==> config.mk <==
export PLATFORM = ihp-sg13g2
export DESIGN_NAME = motion_sequencer_flat
export DESIGN_NICKNAME = d
export VERILOG_FILES = /design/src/rtl/motion_pkg.sv /design/src/rtl/motion_sequencer_if.sv /design/src/rtl/motion_sequencer_step_timer.sv /design/src/rtl/motion_sequencer.sv /design/src/flat_wrapper.sv
export SDC_FILE = /design/constraint.sdc
export NUM_CORES = 1
export LEC_CHECK = 0
export BUFFER_PORTS_ARGS = -buffer_cell sg13g2_buf_1
export CAP_MARGIN = 20
export CORE_MARGIN = 20
export CORE_UTILIZATION = 49
export DETAILED_ROUTE_END_ITERATION = 16
export PLACE_DENSITY = 0.8
export SLEW_MARGIN = 40
export SYNTH_ARGS = -nofsm -noshare
export SYNTH_HDL_FRONTEND = slang
export SYNTH_HIERARCHICAL = 1
export SYNTH_SLANG_ARGS = --single-unit
==> constraint.sdc <==
create_clock -name clk -period 1.9 [get_ports clk]
set_input_delay 0.38 -clock clk [delete_from_list [all_inputs] [get_ports clk]]
set_output_delay 0.38 -clock clk [all_outputs]
set_load 0.1 [all_outputs]
==> src/rtl/motion_pkg.sv <==
// Shared encodings for the motion command path: op codes, per-motor
// direction codes and the op -> direction-pair mapping.
package motion_pkg;

  localparam logic [2:0] OP_STOP  = 3'd0;
  localparam logic [2:0] OP_FWD   = 3'd1;
  localparam logic [2:0] OP_BACK  = 3'd2;
  localparam logic [2:0] OP_LEFT  = 3'd3;
  localparam logic [2:0] OP_RIGHT = 3'd4;

  localparam logic [1:0] DIR_HOLD = 2'd0;
  localparam logic [1:0] DIR_FWD  = 2'd1;
  localparam logic [1:0] DIR_REV  = 2'd2;

  typedef enum logic [1:0] {
    ST_IDLE   = 2'd0,
    ST_RUN    = 2'd1,
    ST_SETTLE = 2'd2
  } seq_state_e;

  typedef struct packed {
    logic [1:0] m1;
    logic [1:0] m2;
  } dir_pair_t;

  function automatic logic op_legal(input logic [2:0] op);
    return (op <= OP_RIGHT);
  endfunction

  // Motor 2 is mirror-mounted, so "forward" for the vehicle is reverse on it.
  function automatic dir_pair_t op_to_dirs(input logic [2:0] op);
    dir_pair_t d;
    case (op)
      OP_FWD:   d = '{m1: DIR_FWD, m2: DIR_REV};
      OP_BACK:  d = '{m1: DIR_REV, m2: DIR_FWD};
      OP_LEFT:  d = '{m1: DIR_REV, m2: DIR_REV};
      OP_RIGHT: d = '{m1: DIR_FWD, m2: DIR_FWD};
      default:  d = '{m1: DIR_HOLD, m2: DIR_HOLD};
    endcase
    return d;
  endfunction

endpackage

==> src/rtl/motion_sequencer_if.sv <==
// Command handshake bundle between the SoC side and the motion sequencer.
interface motion_cmd_if #(parameter int STEP_W = 16);
  logic              cmd_valid;
  logic              cmd_ready;
  logic [2:0]        cmd_op;
  logic [STEP_W-1:0] cmd_steps;

  modport master (output cmd_valid, output cmd_op, output cmd_steps, input cmd_ready);
  modport slave  (input cmd_valid, input cmd_op, input cmd_steps, output cmd_ready);
endinterface

==> src/rtl/motion_sequencer_step_timer.sv <==
// Down-counter with load strobe; tc is high while the count sits at zero.
// Loading N-1 gives a tc after exactly N cycles.
module step_timer #(
  parameter int W = 17
) (
  input  logic         clk,
  input  logic         rst,
  input  logic         load,
  input  logic [W-1:0] load_val,
  output logic         tc
);

  logic [W-1:0] cnt;

  // Count down to zero and hold there until the next load.
  always_ff @(posedge clk) begin
    if (rst)
      cnt <= '0;
    else if (load)
      cnt <= load_val;
    else if (cnt != '0)
      cnt <= cnt - W'(1);
  end

  assign tc = (cnt == '0);

endmodule

==> src/rtl/motion_sequencer.sv <==
// Motion command sequencer: accepts one command, drives the two motor
// direction codes for steps x STEP_PERIOD clocks, then forces a stopped
// settle gap before accepting the next command.
//
//   state     | meaning
//   ----------+------------------------------------------------------
//   ST_IDLE   | codes 0/0, cmd_ready high, waiting for a command
//   ST_RUN    | codes driven, one half-step per STEP_PERIOD clocks
//   ST_SETTLE | codes 0/0 for SETTLE_CYC clocks, then done pulse
module motion_sequencer
  import motion_pkg::*;
#(
  parameter int STEP_PERIOD = 100001,
  parameter int SETTLE_CYC  = 50000,
  parameter int STEP_W      = 16
) (
  input  logic              clk,
  input  logic              rst,
  motion_cmd_if.slave       cmd,
  input  logic              abort,
  output logic [1:0]        direccion,
  output logic [1:0]        direccion2,
  output logic              busy,
  output logic              done,
  output logic              err,
  output logic [STEP_W-1:0] steps_left
);

  // One timer serves both the half-step period and the settle gap, so it
  // is sized for whichever is longer.
  localparam int TW_RAW = (STEP_PERIOD > SETTLE_CYC) ? $clog2(STEP_PERIOD) : $clog2(SETTLE_CYC);
  localparam int TW     = (TW_RAW < 1) ? 1 : TW_RAW;
  localparam logic [TW-1:0] PERIOD_LD = TW'(STEP_PERIOD - 1);
  localparam logic [TW-1:0] SETTLE_LD = TW'(SETTLE_CYC - 1);

  seq_state_e      state;
  logic            ready_q;
  logic            accept;
  logic            go_run;
  logic            tmr_load;
  logic [TW-1:0]   tmr_val;
  logic            tmr_tc;
  dir_pair_t       new_dirs;

  assign cmd.cmd_ready = ready_q;
  assign accept   = cmd.cmd_valid && ready_q;
  assign go_run   = (cmd.cmd_op != OP_STOP) && (cmd.cmd_steps != '0);
  assign new_dirs = op_to_dirs(cmd.cmd_op);

  // Timer reload decisions, aligned with the state transitions below.
  always_comb begin
    tmr_load = 1'b0;
    tmr_val  = PERIOD_LD;
    case (state)
      ST_IDLE: begin
        if (accept && op_legal(cmd.cmd_op)) begin
          tmr_load = 1'b1;
          tmr_val  = go_run ? PERIOD_LD : SETTLE_LD;
        end
      end
      ST_RUN: begin
        if (abort) begin
          tmr_load = 1'b1;
          tmr_val  = SETTLE_LD;
        end else if (tmr_tc) begin
          tmr_load = 1'b1;
          tmr_val  = (steps_left == STEP_W'(1)) ? SETTLE_LD : PERIOD_LD;
        end
      end
      ST_SETTLE: begin
        if (abort) begin
          tmr_load = 1'b1;
          tmr_val  = SETTLE_LD;
        end
      end
      default: begin
        tmr_load = 1'b0;
        tmr_val  = PERIOD_LD;
      end
    endcase
  end

  step_timer #(.W(TW)) u_timer (
    .clk      (clk),
    .rst      (rst),
    .load     (tmr_load),
    .load_val (tmr_val),
    .tc       (tmr_tc)
  );

  // Sequencing FSM; every output is registered here.
  always_ff @(posedge clk) begin
    if (rst) begin
      state      <= ST_IDLE;
      ready_q    <= 1'b1;
      busy       <= 1'b0;
      done       <= 1'b0;
      err        <= 1'b0;
      direccion  <= DIR_HOLD;
      direccion2 <= DIR_HOLD;
      steps_left <= '0;
    end else begin
      done <= 1'b0;
      err  <= 1'b0;
      case (state)
        ST_IDLE: begin
          if (accept) begin
            if (!op_legal(cmd.cmd_op)) begin
              err <= 1'b1;
            end else if (go_run) begin
              state      <= ST_RUN;
              ready_q    <= 1'b0;
              busy       <= 1'b1;
              direccion  <= new_dirs.m1;
              direccion2 <= new_dirs.m2;
              steps_left <= cmd.cmd_steps;
            end else begin
              state   <= ST_SETTLE;
              ready_q <= 1'b0;
              busy    <= 1'b1;
            end
          end
        end
        ST_RUN: begin
          if (abort) begin
            state      <= ST_SETTLE;
            direccion  <= DIR_HOLD;
            direccion2 <= DIR_HOLD;
            steps_left <= '0;
          end else if (tmr_tc && steps_left != '0) begin
            steps_left <= steps_left - STEP_W'(1);
            if (steps_left == STEP_W'(1)) begin
              state      <= ST_SETTLE;
              direccion  <= DIR_HOLD;
              direccion2 <= DIR_HOLD;
            end
          end
        end
        ST_SETTLE: begin
          direccion  <= DIR_HOLD;
          direccion2 <= DIR_HOLD;
          if (!abort && tmr_tc) begin
            state   <= ST_IDLE;
            ready_q <= 1'b1;
            busy    <= 1'b0;
            done    <= 1'b1;
          end
        end
        default: begin
          state      <= ST_IDLE;
          ready_q    <= 1'b1;
          busy       <= 1'b0;
          direccion  <= DIR_HOLD;
          direccion2 <= DIR_HOLD;
          steps_left <= '0;
        end
      endcase
    end
  end

endmodule

==> src/flat_wrapper.sv <==
// flat-port wrapper written by rule: the top's interface ports become plain ports
module motion_sequencer_flat import motion_pkg::*;
#(
  parameter int STEP_PERIOD = 100001,
  parameter int SETTLE_CYC  = 50000,
  parameter int STEP_W      = 16
)
  (clk, rst, abort, direccion, direccion2, busy, done, err, steps_left, cmd_cmd_valid, cmd_cmd_op, cmd_cmd_steps, cmd_cmd_ready);
  motion_cmd_if #(.STEP_W(STEP_W)) cmd_i ();
  input  logic clk;
  input  logic rst;
  input  logic abort;
  output logic [1:0] direccion;
  output logic [1:0] direccion2;
  output logic busy;
  output logic done;
  output logic err;
  output logic [STEP_W-1:0] steps_left;
  input wire logic [$bits(cmd_i.cmd_valid)-1:0] cmd_cmd_valid;
  input wire logic [$bits(cmd_i.cmd_op)-1:0] cmd_cmd_op;
  input wire logic [$bits(cmd_i.cmd_steps)-1:0] cmd_cmd_steps;
  output wire logic [$bits(cmd_i.cmd_ready)-1:0] cmd_cmd_ready;
  assign cmd_i.cmd_valid = cmd_cmd_valid;
  assign cmd_i.cmd_op = cmd_cmd_op;
  assign cmd_i.cmd_steps = cmd_cmd_steps;
  assign cmd_cmd_ready = cmd_i.cmd_ready;
  motion_sequencer #(.STEP_PERIOD(STEP_PERIOD), .SETTLE_CYC(SETTLE_CYC), .STEP_W(STEP_W)) u_core (.clk(clk), .rst(rst), .cmd(cmd_i), .abort(abort), .direccion(direccion), .direccion2(direccion2), .busy(busy), .done(done), .err(err), .steps_left(steps_left));
endmodule
* Yosys cells after proc, flatten, opt, wreduce, memory -nomap -nowiden
Cells that the tools add are included.
** Operators by class
- Bitwise operators :: 4
- Equality and inequality tests :: 13
- $lt $le $gt $ge :: 1
- Multiplexer cells :: 50
- Reductions and logical operators :: 19
- $add $sub $neg :: 2
** Operators with widths (number)
- 2-to-1 mux 17 bit :: 8
- 2-to-1 mux 16 bit :: 5
- one-hot mux 17 bit (3 select lines) :: 1
- one-hot mux 16 bit (3 select lines) :: 1
- 2-to-1 mux 2 bit :: 16
- nonzero test 16 bit :: 2
- zero test 17 bit :: 1
- nonzero test 17 bit :: 1
- subtractor 17 x 1 -> 17 bit (second input constant) :: 1
- == test 16 x 1 -> 1 bit (second input constant) :: 1
- one-hot mux 4 bit (4 select lines) :: 1
- subtractor 16 x 1 -> 16 bit (second input constant) :: 1
- AND reduction 5 bit :: 3
- 2-to-1 mux 1 bit :: 12
- one-hot mux 1 bit (3 select lines) :: 3
- != test 2 x 1 -> 1 bit (second input constant) :: 4
- one-hot mux 2 bit (2 select lines) :: 2
- == test 3 x 2 -> 1 bit (second input constant) :: 2
- != test 3 x 2 -> 1 bit (second input constant) :: 2
- one-hot mux 2 bit (3 select lines) :: 1
- logical AND 1 bit :: 5
- inverter 1 bit :: 4
- AND reduction 4 bit :: 1
- == test 3 x 1 -> 1 bit (second input constant) :: 1
- other kinds (10) :: 10
** Word-level totals
- Bits of input ports :: 23
- Register bits after elaboration :: 43
- Output and inout bits :: 24

* Depth between registers and ports, before layout
- Depth after elaboration :: 6
- Depth in mapped cells :: 12

* Cells and area by module
The synthesis kept the hierarchy.
** Modules (own cells, without submodules)
- motion_sequencer :: cells each 211, times used 1, area an instance 3084.0 um^2
- step_timer :: cells each 102, times used 1, area an instance 1683.8 um^2

* Worst setup path before layout
Ideal clock, no wire load.
- Kind :: register to register
- Start :: register u_core.u_timer.cnt[0]
- End :: register u_core.u_timer.cnt[0]
- Cell stages (with the launch flop) :: 12
- Data arrival time :: 1.834 ns
- Setup slack :: -0.056 ns
- Buffers on the path :: 0
- Setup time :: 0.123 ns
- Cells stage by stage :: dfrbpq_1 or4_1 or4_2 nor4_2 inv_1 nor4_1 nand4_1 and2_1 nor2_1 nor2b_1 nand2_1 a21oi_1
** Between the ends
- Longest elaborated chain between the ends :: 5
- Elaborated cells between the ends (all ways) :: 12
- Classes of those cells :: add/sub: 1; mux: 8; reduce/logical: 3
** Ends and longest elaborated chain
- from (decl) :: line motion_sequencer_step_timer.sv:13 : logic [W-1:0] cnt;
- from (signal assigned) :: line motion_sequencer_step_timer.sv:20 : cnt <= load_val;
- from (signal assigned) :: line motion_sequencer_step_timer.sv:22 : cnt <= cnt - W'(1);
- zero test 17 bit :: line motion_sequencer_step_timer.sv:25 : assign tc = (cnt == '0);
- via u_core.tmr_tc :: line motion_sequencer.sv:42 : logic tmr_tc;
- 2-to-1 mux 17 bit :: line motion_sequencer.sv:65 : end else if (tmr_tc) begin
- 2-to-1 mux 17 bit :: line motion_sequencer.sv:62 : if (abort) begin
- one-hot mux 17 bit (3 select lines) :: line motion_sequencer.sv:54 : case (state)
- via u_core.tmr_val[0] :: line motion_sequencer.sv:41 : logic [TW-1:0] tmr_val;
- 2-to-1 mux 17 bit :: line motion_sequencer_step_timer.sv:19 : else if (load)
The timed path passes the listed nets, and every way through them passes these cells. The select of a mux whose other input is x is not followed.
A chain may end at the register's enable or synchronous reset.

* Final worst setup path
- Start :: register u_core.u_timer.cnt[2]
- End :: register u_core.direccion2[0]
** Between the ends
- Longest elaborated chain between the ends :: 4
** Ends and longest elaborated chain
- zero test 17 bit :: line motion_sequencer_step_timer.sv:25
- via u_core.tmr_tc :: line motion_sequencer.sv:42
- logical AND 1 bit :: line motion_sequencer.sv:130 : end else if (tmr_tc && steps_left != '0) begin
- != test 3 x 2 -> 1 bit (no source line)
- AND reduction 5 bit (no source line)
- to (signal assigned) :: line motion_sequencer.sv:115 : direccion2 <= new_dirs.m2;
- to (decl) :: line motion_sequencer.sv:22 : output logic [1:0] direccion2,
The timed path passes the listed nets, and every way through them passes these cells.

==> impl_metrics.yaml <==
floorplanning:
  start_util_pct: 51.3
  core_area_um2: 9300
  dieArea_um2: 19200
  io-pin-count: 47
  fp.dieW_um: 139
  die_h_um: 139
  taps: 0
  rows: 25
setup_path:
  r2r-start: "u_core/u_timer/cnt[2]"
  crit_fanout: 8
  worst_ep_required_time_ns: 2.01
  cp.arrival_ns: 1.90
  reg2regPathDepth: 11
  end_kind: "register"
  start_kind: "register"
  reg2reg_to: "u_core/direccion2[0]"
  path_class: "register to register"
  ff2ff_setup_slack_ns: 0.11
finish:
  syn_to_final_growth_pct: 19.5
  antenna_cells: 0
  fin_util_pct: 61.3
  nets: 456
  fin_area_um2: 5700
  drive_above_1_share_pct: 7.80
  fill_cells: 506
sta:
  drv_fanout: 0
  post-route-period-util_pct: 94.4
  setup_viol: 0
  drv_slew: 0
  tightestPinTransition_ns: 0.429
  relSlewSlack_pct: 82.9
  max_freq_ghz: 0.558
  rsz0062_at_grt: "no"
  skew_ns: 0.00788
  hold_viol_final: 0
  min_period_ns: 1.79
min_path:
  holdPathEnd: "u_core/busy"
  min_from: "u_core/busy"
  hold_path_class: "register to register"
  holdPathStages: 2
place:
  dp_hpwl_mm: 7.42
  gp_congestion: 0.529
  portBuffers: 46
  place_area_um2: 5450
synth:
  synth.top_cell.area_share_pct: 44.2
  synth-compound-area-share_pct: 17.4
  syn_avg_cell_area_um2: 15.2
  synth_area_um2: 4770
  yosys.cell_types.count: 33
  synth_xor_xnor_area_share_pct: 4.26
  yosys.area_share.simple_pct: 28.1
  yosysWarnings: 5
  synth-seq-cells: 43
  synth.most_common_cell: "dfrbpq_1"
  synth.largest_area_cell: "dfrbpq_1"
  synthMuxAreaShare_pct: 0
  synth_comb_area_leader: "simple AND/OR/NAND/NOR gates"
  synth.area.top_cells: "dfrbpq_1 (44%), a21oi_1 (6.5%), o21ai_1 (6.1%), nand2_1 (3.5%), nor2_1 (3.0%)"
  synth_ff_type: "dfrbpq_1"
  syn_inst: 313
  ys_seq_area_share_pct: 44.2
  yosys-top-cells-count: "dfrbpq_1 (43), a21oi_1 (34), o21ai_1 (32)"
routing:
  num_vias: 2558
  wl_mm: 9.39
  drt-wirelength-per-cell_um: 21.5
  drt_iter0_markers: 173
  metal3_wirelength_mm: 3.85
  top_layer: "Metal4"
  drtAntennaViolNets: 0
  route.detailed.drc: 0
  first_pass_iters: 4
  metal4_length_um: 336
  viasPerCell: 5.87
  wl_metal2_mm: 5.20
grt:
  grt_max_degree: 9
  grt_pass1_wl_mm: 14.9
  grt_antenna_before_repair: 0
  grt_overflow: 0
  grtUsageTotal_pct: 6.79
  grt_pass1_vias: 2460
clocking:
  cts_max_path_buffers: 2
  clk_pin_slew_ns: 0.04
  numCtsBuffers: 9
  holdBufCountCts: 0
  h-tree-depth: 3
  root_buffer: "buf_4"
  cts_tree: "done"
  clk_latency_ns: 0.24
  cts.sinks: 43
pwr:
  irDropWorstVdd_mv: 5.02
  power.leakage_nw: 246
  p_per_area_nw_per_um2: 744
run_status:
  outcome: "complete, no violations"
job:
  cap_viol_max_count: 0
[worst max-delay path: stages, from the launching register on]
cell,delay [ns]
dfrbpq_2,0.20
or4_1,0.23
or4_2,0.22
nor4_2,0.13
inv_2,0.06
nor4_2,0.13
nand4_1,0.16
buf_1,0.11
a22oi_1,0.08
buf_2,0.13
nand4_1,0.12
a21oi_1,0.09
[final cells by class]
type / instances / area (um^2) / area share, %
Multi-Input combinational cell: 239 / 2420 / 42.4
Sequential cell: 43 / 2110 / 37.0
Timing Repair Buffer: 80 / 599 / 10.5
Tie cell: 49 / 356 / 6.24
Clock buffer: 9 / 131 / 2.29
Inverter: 11 / 61.7 / 1.08
Clock inverter: 5 / 27.2 / 0.478
[metrics by stage]
| step | setup WS [ns] | total power (W) | setup TNS, ns | std cells | hold slack [ns] |
|---|---|---|---|---|---|
| floorplan | 0.00453 | 0.00347 | 0 | 359 | 0.267 |
| global route | 0.00811 | 0.00448 | 0 | 436 | 0.304 |
| CTS | 0.00830 | 0.00420 | 0 | 432 | 0.293 |
| finish | 0.107 | 0.00424 | 0 | 436 | 0.289 |
| global placement | 0.0554 | 0.00375 | 0 | 416 | 0.277 |
| detailed placement | -0.0590 | 0.00379 | -0.173 | 416 | 0.279 |
[report_power, final]
part / internal (W) / total [W] / switching (W)
registers: 0.00163 / 0.00184 / 0.000203
logic: 0.000703 / 0.00201 / 0.00131
clock network: 0.000182 / 0.000394 / 0.000212
[how the worst max path moves through the flow]
stage	from	to	slack, ns	cells past startpoint
2_1_floorplan	u_core/u_timer/cnt[0]	u_core/u_timer/cnt[0]	0.005	11
3_3_place_gp	u_core/u_timer/cnt[2]	u_core/u_timer/cnt[3]	0.06	11
3_5_place_dp	u_core/u_timer/cnt[2]	u_core/u_timer/cnt[3]	-0.06	11
4_1_cts	u_core/u_timer/cnt[2]	u_core/u_timer/cnt[3]	0.008	11
5_1_grt	u_core/u_timer/cnt[2]	u_core/direccion[0]	0.008	11
6_report	u_core/u_timer/cnt[2]	u_core/direccion2[0]	0.11	11
[routing by layer]
metal   GRT usage, %  vias up
Metal1             -     1342
Metal2          18.4     1145
Metal3          9.74       71
Metal4         0.169        0
Metal5             0        -
[cell families after synthesis]
family | Yosys count
buffers and inverters | 28
xor gates and xnor gates | 14
DFF | 43
and+or+nand+nor | 140
other | 3
AOI/OAI and AO/OA | 85
[layout by cell type, fill, tap and decap left out, drive strengths merged, types with 8 or more instances in the layout]
| master | count |
|---|---|
| buf | 89 |
| tiehi | 45 |
| dfrbpq | 43 |
| a21oi | 34 |
| o21ai | 32 |
| nand2 | 23 |
| nor2 | 20 |
| nor3 | 17 |
| inv | 16 |
| nor4 | 14 |
| or2 | 13 |
| nor2b | 13 |
| a22oi | 12 |
| and2 | 8 |
| nand3 | 8 |
| xor2 | 8 |
[sequential cells by signal (all words and copies together) (netlist names)]
signal / cells
u_core/cmd.cmd_ready: 1
u_core/err: 1
u_core/direccion2: 2
u_core/u_timer/cnt: 17
u_core/direccion: 2
u_core/state: 2
u_core/busy: 1
u_core/steps_left: 16
u_core/done: 1
[timing repair]
action / CTS / global route
resized for setup: 2 / 9
pin swaps: 1 / 7
setup endpoints to repair: 9 / 13
setup buffers: 2 / 4
No activity file was read; power rests on OpenSTA's default activity.
